<file path="config.mk">
export PLATFORM = asap7
export DESIGN_NAME = memory_stage
export DESIGN_NICKNAME = d
export VERILOG_FILES = /design/src/rtl/mem_pkg.sv /design/src/rtl/load_store_align.sv /design/src/rtl/memory_stage.sv
export SDC_FILE = /design/constraint.sdc
export NUM_CORES = 1
export LEC_CHECK = 0
export ABC_AREA = 1
export BUFFER_PORTS_ARGS = -buffer_cell BUFx2_ASAP7_75t_R
export CAP_MARGIN = 0
export CELL_PAD_IN_SITES_DETAIL_PLACEMENT = 0
export CELL_PAD_IN_SITES_GLOBAL_PLACEMENT = 1
export CORE_ASPECT_RATIO = 1.1
export CORE_MARGIN = 1.5
export CORE_UTILIZATION = 38
export CORNER = TC
export CTS_CLUSTER_DIAMETER = 25
export DETAILED_ROUTE_END_ITERATION = 12
export PLACE_DENSITY_LB_ADDON = 0.1
export REMOVE_ABC_BUFFERS = 1
export SLEW_MARGIN = 0
export SYNTH_ARGS = -nofsm -noshare
export SYNTH_HDL_FRONTEND = slang
export SYNTH_SLANG_ARGS = --single-unit
</file>
<file path="constraint.sdc">
# times in ps, capacitances in fF
create_clock -name clk -period 340 [get_ports clk]
set_input_delay 34 -clock clk [delete_from_list [all_inputs] [get_ports clk]]
set_output_delay 34 -clock clk [all_outputs]
set_load 2 [all_outputs]
</file>
<file path="src/rtl/mem_pkg.sv">
// Shared encodings for the memory stage: result select, access size codes,
// handshake FSM states and the packed execute-to-memory pipeline register.
package mem_pkg;

    localparam int WORD_W = 32;

    localparam logic [1:0] RESULT_ALU = 2'b00;
    localparam logic [1:0] RESULT_MEM = 2'b01;
    localparam logic [1:0] RESULT_PC4 = 2'b10;

    localparam logic [2:0] F3_B  = 3'b000;
    localparam logic [2:0] F3_H  = 3'b001;
    localparam logic [2:0] F3_W  = 3'b010;
    localparam logic [2:0] F3_BU = 3'b100;
    localparam logic [2:0] F3_HU = 3'b101;

    typedef enum logic {IDLE, WAIT} mem_state_t;

    typedef struct packed {
        logic              regwrite;
        logic [1:0]        resultsrc;
        logic              memwrite;
        logic [2:0]        funct3;
        logic [WORD_W-1:0] aluresult;
        logic [WORD_W-1:0] writedata;
        logic [WORD_W-1:0] pcplus4;
        logic [4:0]        rd;
    } mreg_t;

endpackage

</file>
<file path="src/rtl/load_store_align.sv">
// Byte-lane steering for stores, extract/extend for loads, misalignment check.
// Purely combinational; no state and no backpressure of its own.
module load_store_align
    import mem_pkg::*;
(
    input  logic [2:0]        funct3,
    input  logic [1:0]        offset,
    input  logic              memop,
    input  logic              is_load,
    input  logic [WORD_W-1:0] store_data,
    input  logic [WORD_W-1:0] rdata,
    output logic [3:0]        be,
    output logic [WORD_W-1:0] wdata,
    output logic [WORD_W-1:0] load_data,
    output logic              misaligned
);

    logic [7:0]  byte_sel;
    logic [15:0] half_sel;
    logic        unsigned_ld;

    assign byte_sel    = rdata[{offset, 3'b000} +: 8];
    assign half_sel    = offset[1] ? rdata[31:16] : rdata[15:0];
    assign unsigned_ld = funct3[2];

    always_comb begin
        be         = 4'b0000;
        wdata      = store_data;
        load_data  = '0;
        misaligned = 1'b0;
        if (funct3[1:0] == F3_B[1:0]) begin
            be        = 4'b0001 << offset;
            wdata     = {4{store_data[7:0]}};
            load_data = unsigned_ld ? {24'b0, byte_sel} : {{24{byte_sel[7]}}, byte_sel};
        end else if (funct3[1:0] == F3_H[1:0]) begin
            be         = offset[1] ? 4'b1100 : 4'b0011;
            wdata      = {2{store_data[15:0]}};
            load_data  = unsigned_ld ? {16'b0, half_sel} : {{16{half_sel[15]}}, half_sel};
            misaligned = offset[0];
        end else begin
            be         = 4'b1111;
            load_data  = rdata;
            misaligned = (offset != 2'b00);
        end
        // Non-memory instructions touch no lanes and never flag misalignment.
        if (!memop) begin
            be         = 4'b0000;
            misaligned = 1'b0;
        end
        if (!is_load) begin
            load_data = '0;
        end
    end

endmodule

</file>
<file path="src/rtl/memory_stage.sv">
// Memory stage: E->M register, valid/ack data-memory FSM, load/store alignment.
// Latency 1 cycle plus memory wait cycles; BusyM holds M and stalls upstream until ack.
module memory_stage
    import mem_pkg::*;
#(
    parameter int word_width = 32
) (
    input  logic                  clk,
    input  logic                  reset,
    input  logic                  RegWriteE,
    input  logic [1:0]            ResultSrcE,
    input  logic                  MemWriteE,
    input  logic [2:0]            Funct3E,
    input  logic [word_width-1:0] ALUResultE,
    input  logic [word_width-1:0] WriteDataE,
    input  logic [word_width-1:0] PCPlus4E,
    input  logic [4:0]            RdE,
    output logic                  dmem_req,
    output logic                  dmem_we,
    output logic [word_width-1:0] dmem_addr,
    output logic [word_width-1:0] dmem_wdata,
    output logic [3:0]            dmem_be,
    input  logic [word_width-1:0] dmem_rdata,
    input  logic                  dmem_ack,
    output logic                  RegWriteM,
    output logic [1:0]            ResultSrcM,
    output logic [word_width-1:0] ALUResultM,
    output logic [word_width-1:0] PCPlus4M,
    output logic [4:0]            RdM,
    output logic [word_width-1:0] ReadDataM,
    output logic                  BusyM,
    output logic                  MisalignedM
);

    mreg_t      m_q;
    mreg_t      m_d;
    mem_state_t state;
    logic       memop;
    logic       is_load;
    logic       misaligned;
    logic       access;

    assign m_d = '{regwrite:  RegWriteE,
                   resultsrc: ResultSrcE,
                   memwrite:  MemWriteE,
                   funct3:    Funct3E,
                   aluresult: ALUResultE,
                   writedata: WriteDataE,
                   pcplus4:   PCPlus4E,
                   rd:        RdE};

    always_ff @(posedge clk or posedge reset) begin
        if (reset) begin
            m_q <= '0;
        end else if (!BusyM) begin
            m_q <= m_d;
        end
    end

    assign is_load = (m_q.resultsrc == RESULT_MEM);
    assign memop   = m_q.memwrite | is_load;
    assign access  = memop & ~misaligned;

    load_store_align u_align (
        .funct3     (m_q.funct3),
        .offset     (m_q.aluresult[1:0]),
        .memop      (memop),
        .is_load    (is_load),
        .store_data (m_q.writedata),
        .rdata      (dmem_rdata),
        .be         (dmem_be),
        .wdata      (dmem_wdata),
        .load_data  (ReadDataM),
        .misaligned (misaligned)
    );

    always_ff @(posedge clk or posedge reset) begin
        if (reset) begin
            state <= IDLE;
        end else begin
            case (state)
                IDLE:    if (access && !dmem_ack) state <= WAIT;
                WAIT:    if (dmem_ack) state <= IDLE;
                default: state <= IDLE;
            endcase
        end
    end

    // M is frozen while in WAIT, so the request fields stay stable until ack.
    assign dmem_req  = (state == WAIT) | access;
    assign dmem_we   = m_q.memwrite & access;
    assign dmem_addr = {m_q.aluresult[word_width-1:2], 2'b00};
    assign BusyM     = dmem_req & ~dmem_ack;

    // Writeback samples every cycle, so a stalled or faulting instruction must not write.
    assign RegWriteM   = m_q.regwrite & ~misaligned & ~BusyM;
    assign ResultSrcM  = m_q.resultsrc;
    assign ALUResultM  = m_q.aluresult;
    assign PCPlus4M    = m_q.pcplus4;
    assign RdM         = m_q.rd;
    assign MisalignedM = misaligned;

endmodule

</file>
Word-level counts from Yosys, hierarchy flattened

Index checks and enable logic that the tools add are counted.

Eq/ne operators: 2
Shift operators: 2
Muxes and demuxes: 18
Bitwise logic cells: 11
Reduce and logical (&&, ||, !) cells: 4

Operators with widths:

| kind                                            | count |
|---|---|
| 2-to-1 mux 32 bit                               | 7 |
| variable part select 32 x 6 -> 8 bit            | 1 |
| 2-to-1 mux 16 bit                               | 1 |
| 2-to-1 mux 4 bit                                | 4 |
| AND 1 bit                                       | 5 |
| 2-to-1 mux 1 bit                                | 5 |
| == test 2 x 1 -> 1 bit, second input constant   | 2 |
| NOT 1 bit                                       | 4 |
| left shift 1 x 2 -> 4 bit, first input constant | 1 |
| zero test 2 bit                                 | 1 |
| bitwise OR 1 bit                                | 2 |
| case mux 1 bit (2 select lines)                 | 1 |
| nonzero test 2 bit                              | 1 |
| logical AND 1 bit                               | 1 |
| zero test 1 bit                                 | 1 |

Register bits: 109
Logic and storage cells: 46

Longest topological paths before layout

Gate-level depths: netlist of run 1.

Depth in word-level cells: 10
Gate-level depth with buffers: 9
Depth with buffers taken out: 6

By module

Synthesis of run 1 repeated with hierarchy kept, for this count alone.

Cells, all modules: 958
Area, all modules: 123.347 um2

Modules (own cells, without submodules):

| module           | instances | cells each | area an instance (um2) | seq. area each (um2) |
|---|---|---|---|---|
| memory_stage     | 1         | 706        | 98.911                 | 41.320 |
| load_store_align | 1         | 252        | 24.436                 | 0.000 |

Worst setup path before layout of run 1

No wires, ideal clock.

Path type: flip-flop to output port
Start point: register m_q[102] in the netlist's numbering
End point: output ReadDataM[21]
Data arrival time: 248.7 ps
Setup slack: 57.3 ps
Stages on the path, launching flop included: 10
Buffers on the path: 3
Path through: DFFASRHQNx1 -> BUFx12f -> INVx4 -> BUFx6f -> NOR2x2 -> OAI21x1 -> NOR2x1 -> AOI21x1 -> BUFx6f -> AOI21x1

Cells in the longest elaborated chain, start to end: 4
Elaborated cells between the ends (all ways): 5
Those cells by class: eq/ne: 1; mux: 3; reduce/logical: 1

RTL lines:

| what                     | RTL line               | text |
|---|---|---|
| start: declaration       | memory_stage.sv:35     | `mreg_t m_q;` |
| start signal: assignment | memory_stage.sv:56     | `m_q <= m_d;` |
| == test 2 x 1 -> 1 bit   | load_store_align.sv:35 | `end else if (funct3[1:0] == F3_H[1:0]) begin` |
| 2-to-1 mux 32 bit        | load_store_align.sv:35 |  |
| 2-to-1 mux 32 bit (*)    | load_store_align.sv:31 | `if (funct3[1:0] == F3_B[1:0]) begin` |
| 2-to-1 mux 32 bit (*)    | load_store_align.sv:50 | `if (!is_load) begin` |
| end: declaration         | memory_stage.sv:30     | `output logic [word_width-1:0] ReadDataM,` |

Every way passes the cells marked *; elsewhere a longest branch is shown, timed or not.

Worst setup path after layout of run 1

Start point: register m_q (netlist bit ALUResultM[0])
End point: output ReadDataM[28]

Cells in the longest elaborated chain, start to end: 4

RTL lines:

| what                                 | RTL line               | text |
|---|---|---|
| variable part select 32 x 6 -> 8 bit | load_store_align.sv:22 | `assign byte_sel = rdata[{offset, 3'b000} +: 8];` |
| 2-to-1 mux 32 bit                    | load_store_align.sv:34 | `load_data = unsigned_ld ? {24'b0, byte_sel} : {{24{byte_sel[7]}}, byte_sel};` |
| 2-to-1 mux 32 bit                    | load_store_align.sv:31 |  |
| 2-to-1 mux 32 bit                    | load_store_align.sv:50 |  |

Every way passes these cells.

==> flow_metrics.env, run 1 <==
export IMPL_worstHoldStart="PCPlus4E[27]"
export IMPL_drt_drc_violations_left=0
export IMPL_yosysSeqAreaShare_pct=39.7
export IMPL_root_buffer="BUFx4"
export IMPL_die_y_um=20.4
export IMPL_fmax_ghz=2.88
export IMPL_power_frac_seq_pct=27.8
export IMPL_fin_area_um2=147
export IMPL_power_density_nw_per_um2=14200
export IMPL_maxCapViolCount=0
export IMPL_drv_slew=0
export IMPL_synth_area_um2=104
export IMPL_via_per_inst=5.59
export IMPL_io_pins=319
export IMPL_reg2reg_depth=10
export IMPL_syn_to_final_growth_pct=40.6
export IMPL_final_setup_tns_ps=-92.1
export IMPL_worstPathArrival_ps=313
export IMPL_worstSetupStartpointType="flop"
export IMPL_status="finished with violations"
export IMPL_yosys_cell_types_count=25
export IMPL_cts_sinks=109
export IMPL_dp_hpwl_um=2110
export IMPL_clkLatencyLatePin_ps=69
export IMPL_overflow=0
export IMPL_wl_um=2710
export IMPL_timing_slew_headroom_pct=52.9
export IMPL_ir_worst_vdd_mv=5.30
export IMPL_hold_violations=0
export IMPL_clock_path_buffers=2
export IMPL_routedWlPerCell_um=1.76
export IMPL_port_buffers=316
export IMPL_die_w_um=18.8
export IMPL_timing_reg2reg_setup_slack_ps=15
export IMPL_std_cell_rows=63
export IMPL_hp_class="in -> reg"
export IMPL_grt_pass1_vias=8499
export IMPL_grt_first_pass_wirelength_um=4250
export IMPL_violations="negative setup slack"
export IMPL_setup_slack_ps=-6.67
export IMPL_power_share_combinational_pct=62.3
export IMPL_r2r_start="ALUResultM[1]"
export IMPL_die_area_um2=383
export IMPL_tritoncts="built"
export IMPL_reg2reg_to="m_q[58]"
export IMPL_clkPwrFrac_pct=9.9
export IMPL_drt_initial_drc_count=105
export IMPL_nNetsFinal=1554
export IMPL_hold_worst_slack_ps=7.76
export IMPL_finalPower_mw=2.08
export IMPL_initial_core_util_pct=38.8
export IMPL_drive_gt1_share_pct=45.1
export IMPL_rsz0062_at_grt="true"
export IMPL_clk_pin_slew_ps=37
export IMPL_grt_max_degree=67
export IMPL_whs_endpoint="PCPlus4M[27]"
export IMPL_dp_cells=1287
export IMPL_routabilityCongestion=0.550
export IMPL_drt_pre_antenna_iters=4
export IMPL_period_share_pct=102
export IMPL_htree_levels=3
export IMPL_intPower_mw=1.13
export IMPL_yosysWarnings=1
export IMPL_skew_ps=5.87
export IMPL_leakage_nw=105
export IMPL_track_usage_pct=8.60
export IMPL_setup_viol=18
export IMPL_p_switching_uw=953
export IMPL_ys_ff_latch=109
export IMPL_end_kind="output port"
export IMPL_coreArea_um2=268
export IMPL_synthCells=861
export IMPL_cp_max_fo=8
export IMPL_netSwitchingFraction_pct=45.8
export IMPL_setup_worst_path_class="reg -> out"
export IMPL_diodes=0
export IMPL_worstPathRequired_ps=306
export IMPL_fill_cells=1641
export IMPL_fin_cells=1542
export IMPL_routed_via_count=8617
export IMPL_worstMarginPinSlew_ps=151
export IMPL_cts_buffers_inserted=9
export IMPL_post_route_min_period_ps=347
export IMPL_placed_area_um2=126
export IMPL_syn_avg_cell_area_um2=0.121
export IMPL_ant_nets=0
export IMPL_min_delay_path_depth=5
flip-flops by register name, indices dropped and copies added (netlist names):
register and count:
m_q 37, ALUResultM 32, PCPlus4M 32, RdM 5, ResultSrcM 2, state 1
power by group through the flow:
stage / Sequential (mW) / Clock (mW) / Combinational [mW]
global placement: 0.593 / 0 / 1.19
global route: 0.585 / 0.220 / 1.37
detailed placement: 0.594 / 0 / 1.19
floorplan: 0.449 / 0 / 0.506
CTS: 0.578 / 0.212 / 1.29
finish: 0.578 / 0.206 / 1.30
cell usage in the layout (no fill, tap or decap), drive strengths merged, types with 8 or more instances in the layout:
| cell | n |
|---|---|
| AOI22 | 14 |
| NAND2 | 120 |
| BUF | 591 |
| TIEHI | 109 |
| NOR2 | 46 |
| OAI21 | 110 |
| INV | 215 |
| AND2 | 16 |
| AO221 | 8 |
| AO21 | 20 |
| DFFASRHQN | 109 |
| AO22 | 10 |
| AOI21 | 35 |
metrics by stage:
| stage | worst slack (ps) | utilization, % |
|---|---|---|
| finish | -6.67 | 54.6 |
| global route | -21.8 | 54.6 |
| CTS | -9.74 | 54.2 |
| detailed placement | 16.8 | 46.8 |
| global placement | 20.4 | 46.8 |
| floorplan | -962 | - |
synth_stat cells, drive strengths merged:
| master | number | area (um^2) |
|---|---|---|
| AO22 | 10 | 1.31 |
| AOI22 | 14 | 2.04 |
| AO221 | 8 | 1.17 |
| AND3 | 3 | 0.262 |
| OAI21 | 110 | 12.8 |
| OA21 | 6 | 0.612 |
| AND2 | 16 | 1.40 |
| NAND2 | 120 | 10.6 |
| DFFASRHQN | 109 | 41.3 |
| NOR2 | 46 | 4.14 |
| TIEHI | 1 | 0.0437 |
| AO21 | 20 | 1.76 |
| BUF | 151 | 13.1 |
| TIELO | 1 | 0.0437 |
| NOR3 | 1 | 0.160 |
| INV | 210 | 9.27 |
| AOI21 | 35 | 4.08 |
critical path, stage by stage (launching register included):
cell and delay, ps:
DFFASRHQNx1 70, BUFx3 31, AND2x4 21, OAI21x1 13, AOI21x1 21, AOI21x1 26
BUFx6f 27, AOI21x1 11, BUFx3 22
cells by family (layout without fill, tap and decap cells):
logic type | after synthesis | count (layout) | synth area share, %
simple gates | 186 | 186 | 15.9
flops | 109 | 109 | 39.7
other cells | 2 | 111 | 0.0840
buf+inv | 361 | 807 | 21.5
compound gates | 203 | 203 | 22.9
how the worst max path moves through the flow:
stage | startpoint | to | slack, ps
after floorplan | m_q[102] | RegWriteM | -962
after detailed placement | m_q[102] | ReadDataM[3] | 17
after global placement | m_q[102] | ReadDataM[6] | 20
after global routing | ALUResultM[0] | ReadDataM[16] | -22
after CTS | m_q[102] | ReadDataM[21] | -10
final | ALUResultM[0] | ReadDataM[28] | -7
timing repair:
action / CTS / global route
cloned: 0 / 1
resized for setup: 33 / 20
pin swaps: 4 / 7
hold buffers: 217 / 1
endpoints found under the hold margin: 148 / 2
setup endpoints to repair: 50 / 51
setup buffers: 15 / 5
final cells by class:
class	count	area, um^2	area share [%]
Multi-Input combinational cell	389	40.8	27.9
Tap cell	126	3.67	2.51
Sequential cell	109	41.3	28.2
Tie cell	111	4.86	3.31
Clock buffer	10	0.991	0.677
Timing Repair Buffer	581	44.6	30.4
Inverter	210	9.36	6.39
Clock inverter	6	0.889	0.607
metal layers:
layer  up-vias  track usage [%]  wire, um
M1        3459                -         -
M2        4508             18.5      1000
M3         483             17.0      1250
M4         167             3.71       279
M5           0             3.01       175
M6           0                0         0
M7           -                0         0
Note: power is estimated with default switching activity, not from simulation.
==> run 2, diff against run 1 <==
Settings changed: CORE_UTILIZATION 38 to 39, CTS_BUF_LIST set to BUFx8_ASAP7_75t_R.
Clock period 340 ps to 395 ps, I/O delays scaled along.
==> run 2 against run 1 <==
- the flow now finishes without violations
- clock skew down 1.8 ps
- power down 15%
- design area down 7.2%
- global-route usage down 0.38 points
- first-iteration DRC count up 54%
- combinational power down 19%
- clock power up 3%
- critical endpoint is now ReadDataM[0]
- largest cell class is now registers
- largest power group unchanged
- highest routed layer unchanged
==> flow_metrics.env, run 2 (synthesized netlist as in run 1, its figures left out) <==
export IMPL_final_setup_tns_ps=0
export IMPL_routedWlPerCell_um=1.85
export IMPL_track_usage_pct=8.22
export IMPL_dr_wl_m4_um=245
export IMPL_power_frac_seq_pct=28.5
export IMPL_wl_um=2600
export IMPL_coreArea_um2=265
export IMPL_fmax_ghz=2.65
export IMPL_root_buffer="BUFx8"
export IMPL_cp_max_fo=10
export IMPL_grt_pass1_vias=7664
export IMPL_post_place_ws_ps=60.5
export IMPL_initial_core_util_pct=39.4
export IMPL_skew_ps=4.11
export IMPL_timing_reg2reg_setup_slack_ps=54
export IMPL_drt_drc_violations_left=0
export IMPL_die_area_um2=374
export IMPL_routed_via_count=7904
export IMPL_largest_reg_flops=37
export IMPL_status="completed"
export IMPL_htree_levels=3
export IMPL_setup_viol=0
export IMPL_worstMarginPinSlew_ps=168
export IMPL_grt_max_degree=92
export IMPL_cts_buffers_inserted=9
export IMPL_p_switching_uw=805
export IMPL_worstPathRequired_ps=356
export IMPL_drv_slew=0
export IMPL_dp_hpwl_um=2060
export IMPL_clkPwrFrac_pct=12.1
export IMPL_placed_area_um2=125
export IMPL_clk_pin_slew_ps=20
export IMPL_grt_first_pass_wirelength_um=3980
export IMPL_timing_slew_headroom_pct=47.4
export IMPL_cp_cell_sequence="INVx1, AND3x1, BUFx3, AOI22x1, AOI21x1, BUFx2"
export IMPL_worstSetupStartpointType="flop"
export IMPL_clkLatencyLatePin_ps=57
export IMPL_fill_cells=1596
export IMPL_drt_initial_drc_count=162
export IMPL_end_kind="output port"
export IMPL_setup_worst_path_class="reg -> out"
export IMPL_worstPathArrival_ps=338
export IMPL_cp_buffers_inverters=3
export IMPL_layout_commonest_cell="BUFx2"
export IMPL_routabilityCongestion=0.539
export IMPL_crit_path_max_incr_delay_ps=85
export IMPL_leakage_nw=92.9
export IMPL_diodes=0
export IMPL_syn_to_final_growth_pct=30.6
export IMPL_netSwitchingFraction_pct=45.7
export IMPL_drt_pre_antenna_iters=4
export IMPL_port_buffers=316
export IMPL_crit_slowest_cell="DFFASRHQNx1"
export IMPL_fin_area_um2=136
export IMPL_power_share_combinational_pct=59.4
export IMPL_setup_slack_ps=18.0
export IMPL_critPathTopFamily="buffers and inverters"
export IMPL_intPower_uw=958
export IMPL_maxCapViolCount=0
export IMPL_cts_sinks=109
export IMPL_io_pins=319
export IMPL_die_y_um=20.1
export IMPL_clock_path_buffers=2
export IMPL_post_route_min_period_ps=377
export IMPL_tritoncts="built"
export IMPL_m2_length_um=978
export IMPL_ant_nets=0
export IMPL_drive_gt1_share_pct=38.6
export IMPL_overflow=0
export IMPL_ir_worst_vdd_mv=4.79
export IMPL_die_w_um=18.6
export IMPL_final_cell_mix="BUFx2 (414), INVx1 (205), NAND2x1 (118)"
export IMPL_m3WireLength_um=1200
export IMPL_hp_class="in -> reg"
export IMPL_regMostFlops="m_q"
export IMPL_power_density_nw_per_um2=13000
export IMPL_via_per_inst=5.63
export IMPL_nNetsFinal=1417
export IMPL_std_cell_rows=63
export IMPL_period_share_pct=95.5
export IMPL_hold_violations=0
[run 2: changes by cell type in the layout (fill, tap and decap cells not counted), sizes merged]
| cell | before | now |
|---|---|---|
| BUF | 591 | 453 |
| INV | 215 | 216 |
[run 2: path summary, 6_finish.rpt]
| kind | endpoint | cells past startpoint | start |
|---|---|---|---|
| min reg2reg | m_q[64] | 3 | m_q[64] |
| max | ReadDataM[0] | 6 | m_q[101] |
| min | ResultSrcM[1] | 3 | ResultSrcE[1] |
| max reg2reg | m_q[55] | 9 | ALUResultM[0] |
| min in group asynchronous | ALUResultM[7] | 2 | reset |
| max in group asynchronous | ALUResultM[6] | 3 | reset |
[run 2: stage by stage]
stage	util (%)	hold WS (ps)	power [mW]	instances
after floorplan	-	43.8	0.897	819
after global placement	47.4	61.6	1.53	1285
after detailed placement	47.4	61.7	1.53	1285
after CTS	50.9	0.131	1.76	1395
after global routing	51.4	0.489	1.85	1405
final	51.4	1.78	1.76	1405
[run 2: timing repair]
item,in CTS,in global routing
hold buffers,94,5
setup buffers,0,5
hold endpoints to repair,94,5
endpoints found under the setup margin,0,2
resized for setup,0,5
[run 2: final cells by class]
| type | count | area (um^2) | area share (%) |
|---|---|---|---|
| timing repair buffer | 444 | 33.8 | 24.8 |
| tap | 126 | 3.67 | 2.70 |
| inverter | 210 | 9.32 | 6.85 |
| multi-input combinational | 389 | 40.6 | 29.8 |
| tie | 111 | 4.86 | 3.57 |
| clock buffer | 9 | 1.57 | 1.16 |
| sequential | 109 | 41.3 | 30.4 |
| clock inverter | 7 | 0.933 | 0.686 |
[run 2: power by group through the flow]
stage	combinational, mW	clock [mW]	sequential [mW]
4_1_cts	1.04	0.220	0.505
3_5_place_dp	1.02	0	0.514
2_1_floorplan	0.491	0	0.405
6_report	1.05	0.213	0.503
3_3_place_gp	1.02	0	0.512
5_1_grt	1.11	0.228	0.509
[run 2: per-layer routing]
| layer | part of all wire [%] | vias to the layer above | track usage [%] |
|---|---|---|---|
| M7 | 0 | - | 0 |
| M6 | 0 | 0 | 0 |
| M5 | 6.6 | 0 | 3.18 |
| M4 | 9.4 | 182 | 3.56 |
| M3 | 46 | 447 | 15.8 |
| M2 | 38 | 4090 | 17.9 |
| M1 | - | 3185 | - |
[run 2: worst reg2reg max path: stages (launching register included)]
cell and delay [ps]:
DFFASRHQNx1 89, BUFx6f 32, NAND2x2 13, OAI21x1 18, AOI21x1 23, NOR2x2 22, BUFx4f 35, BUFx6f 45
AND2x2 37, NOR2x1 10
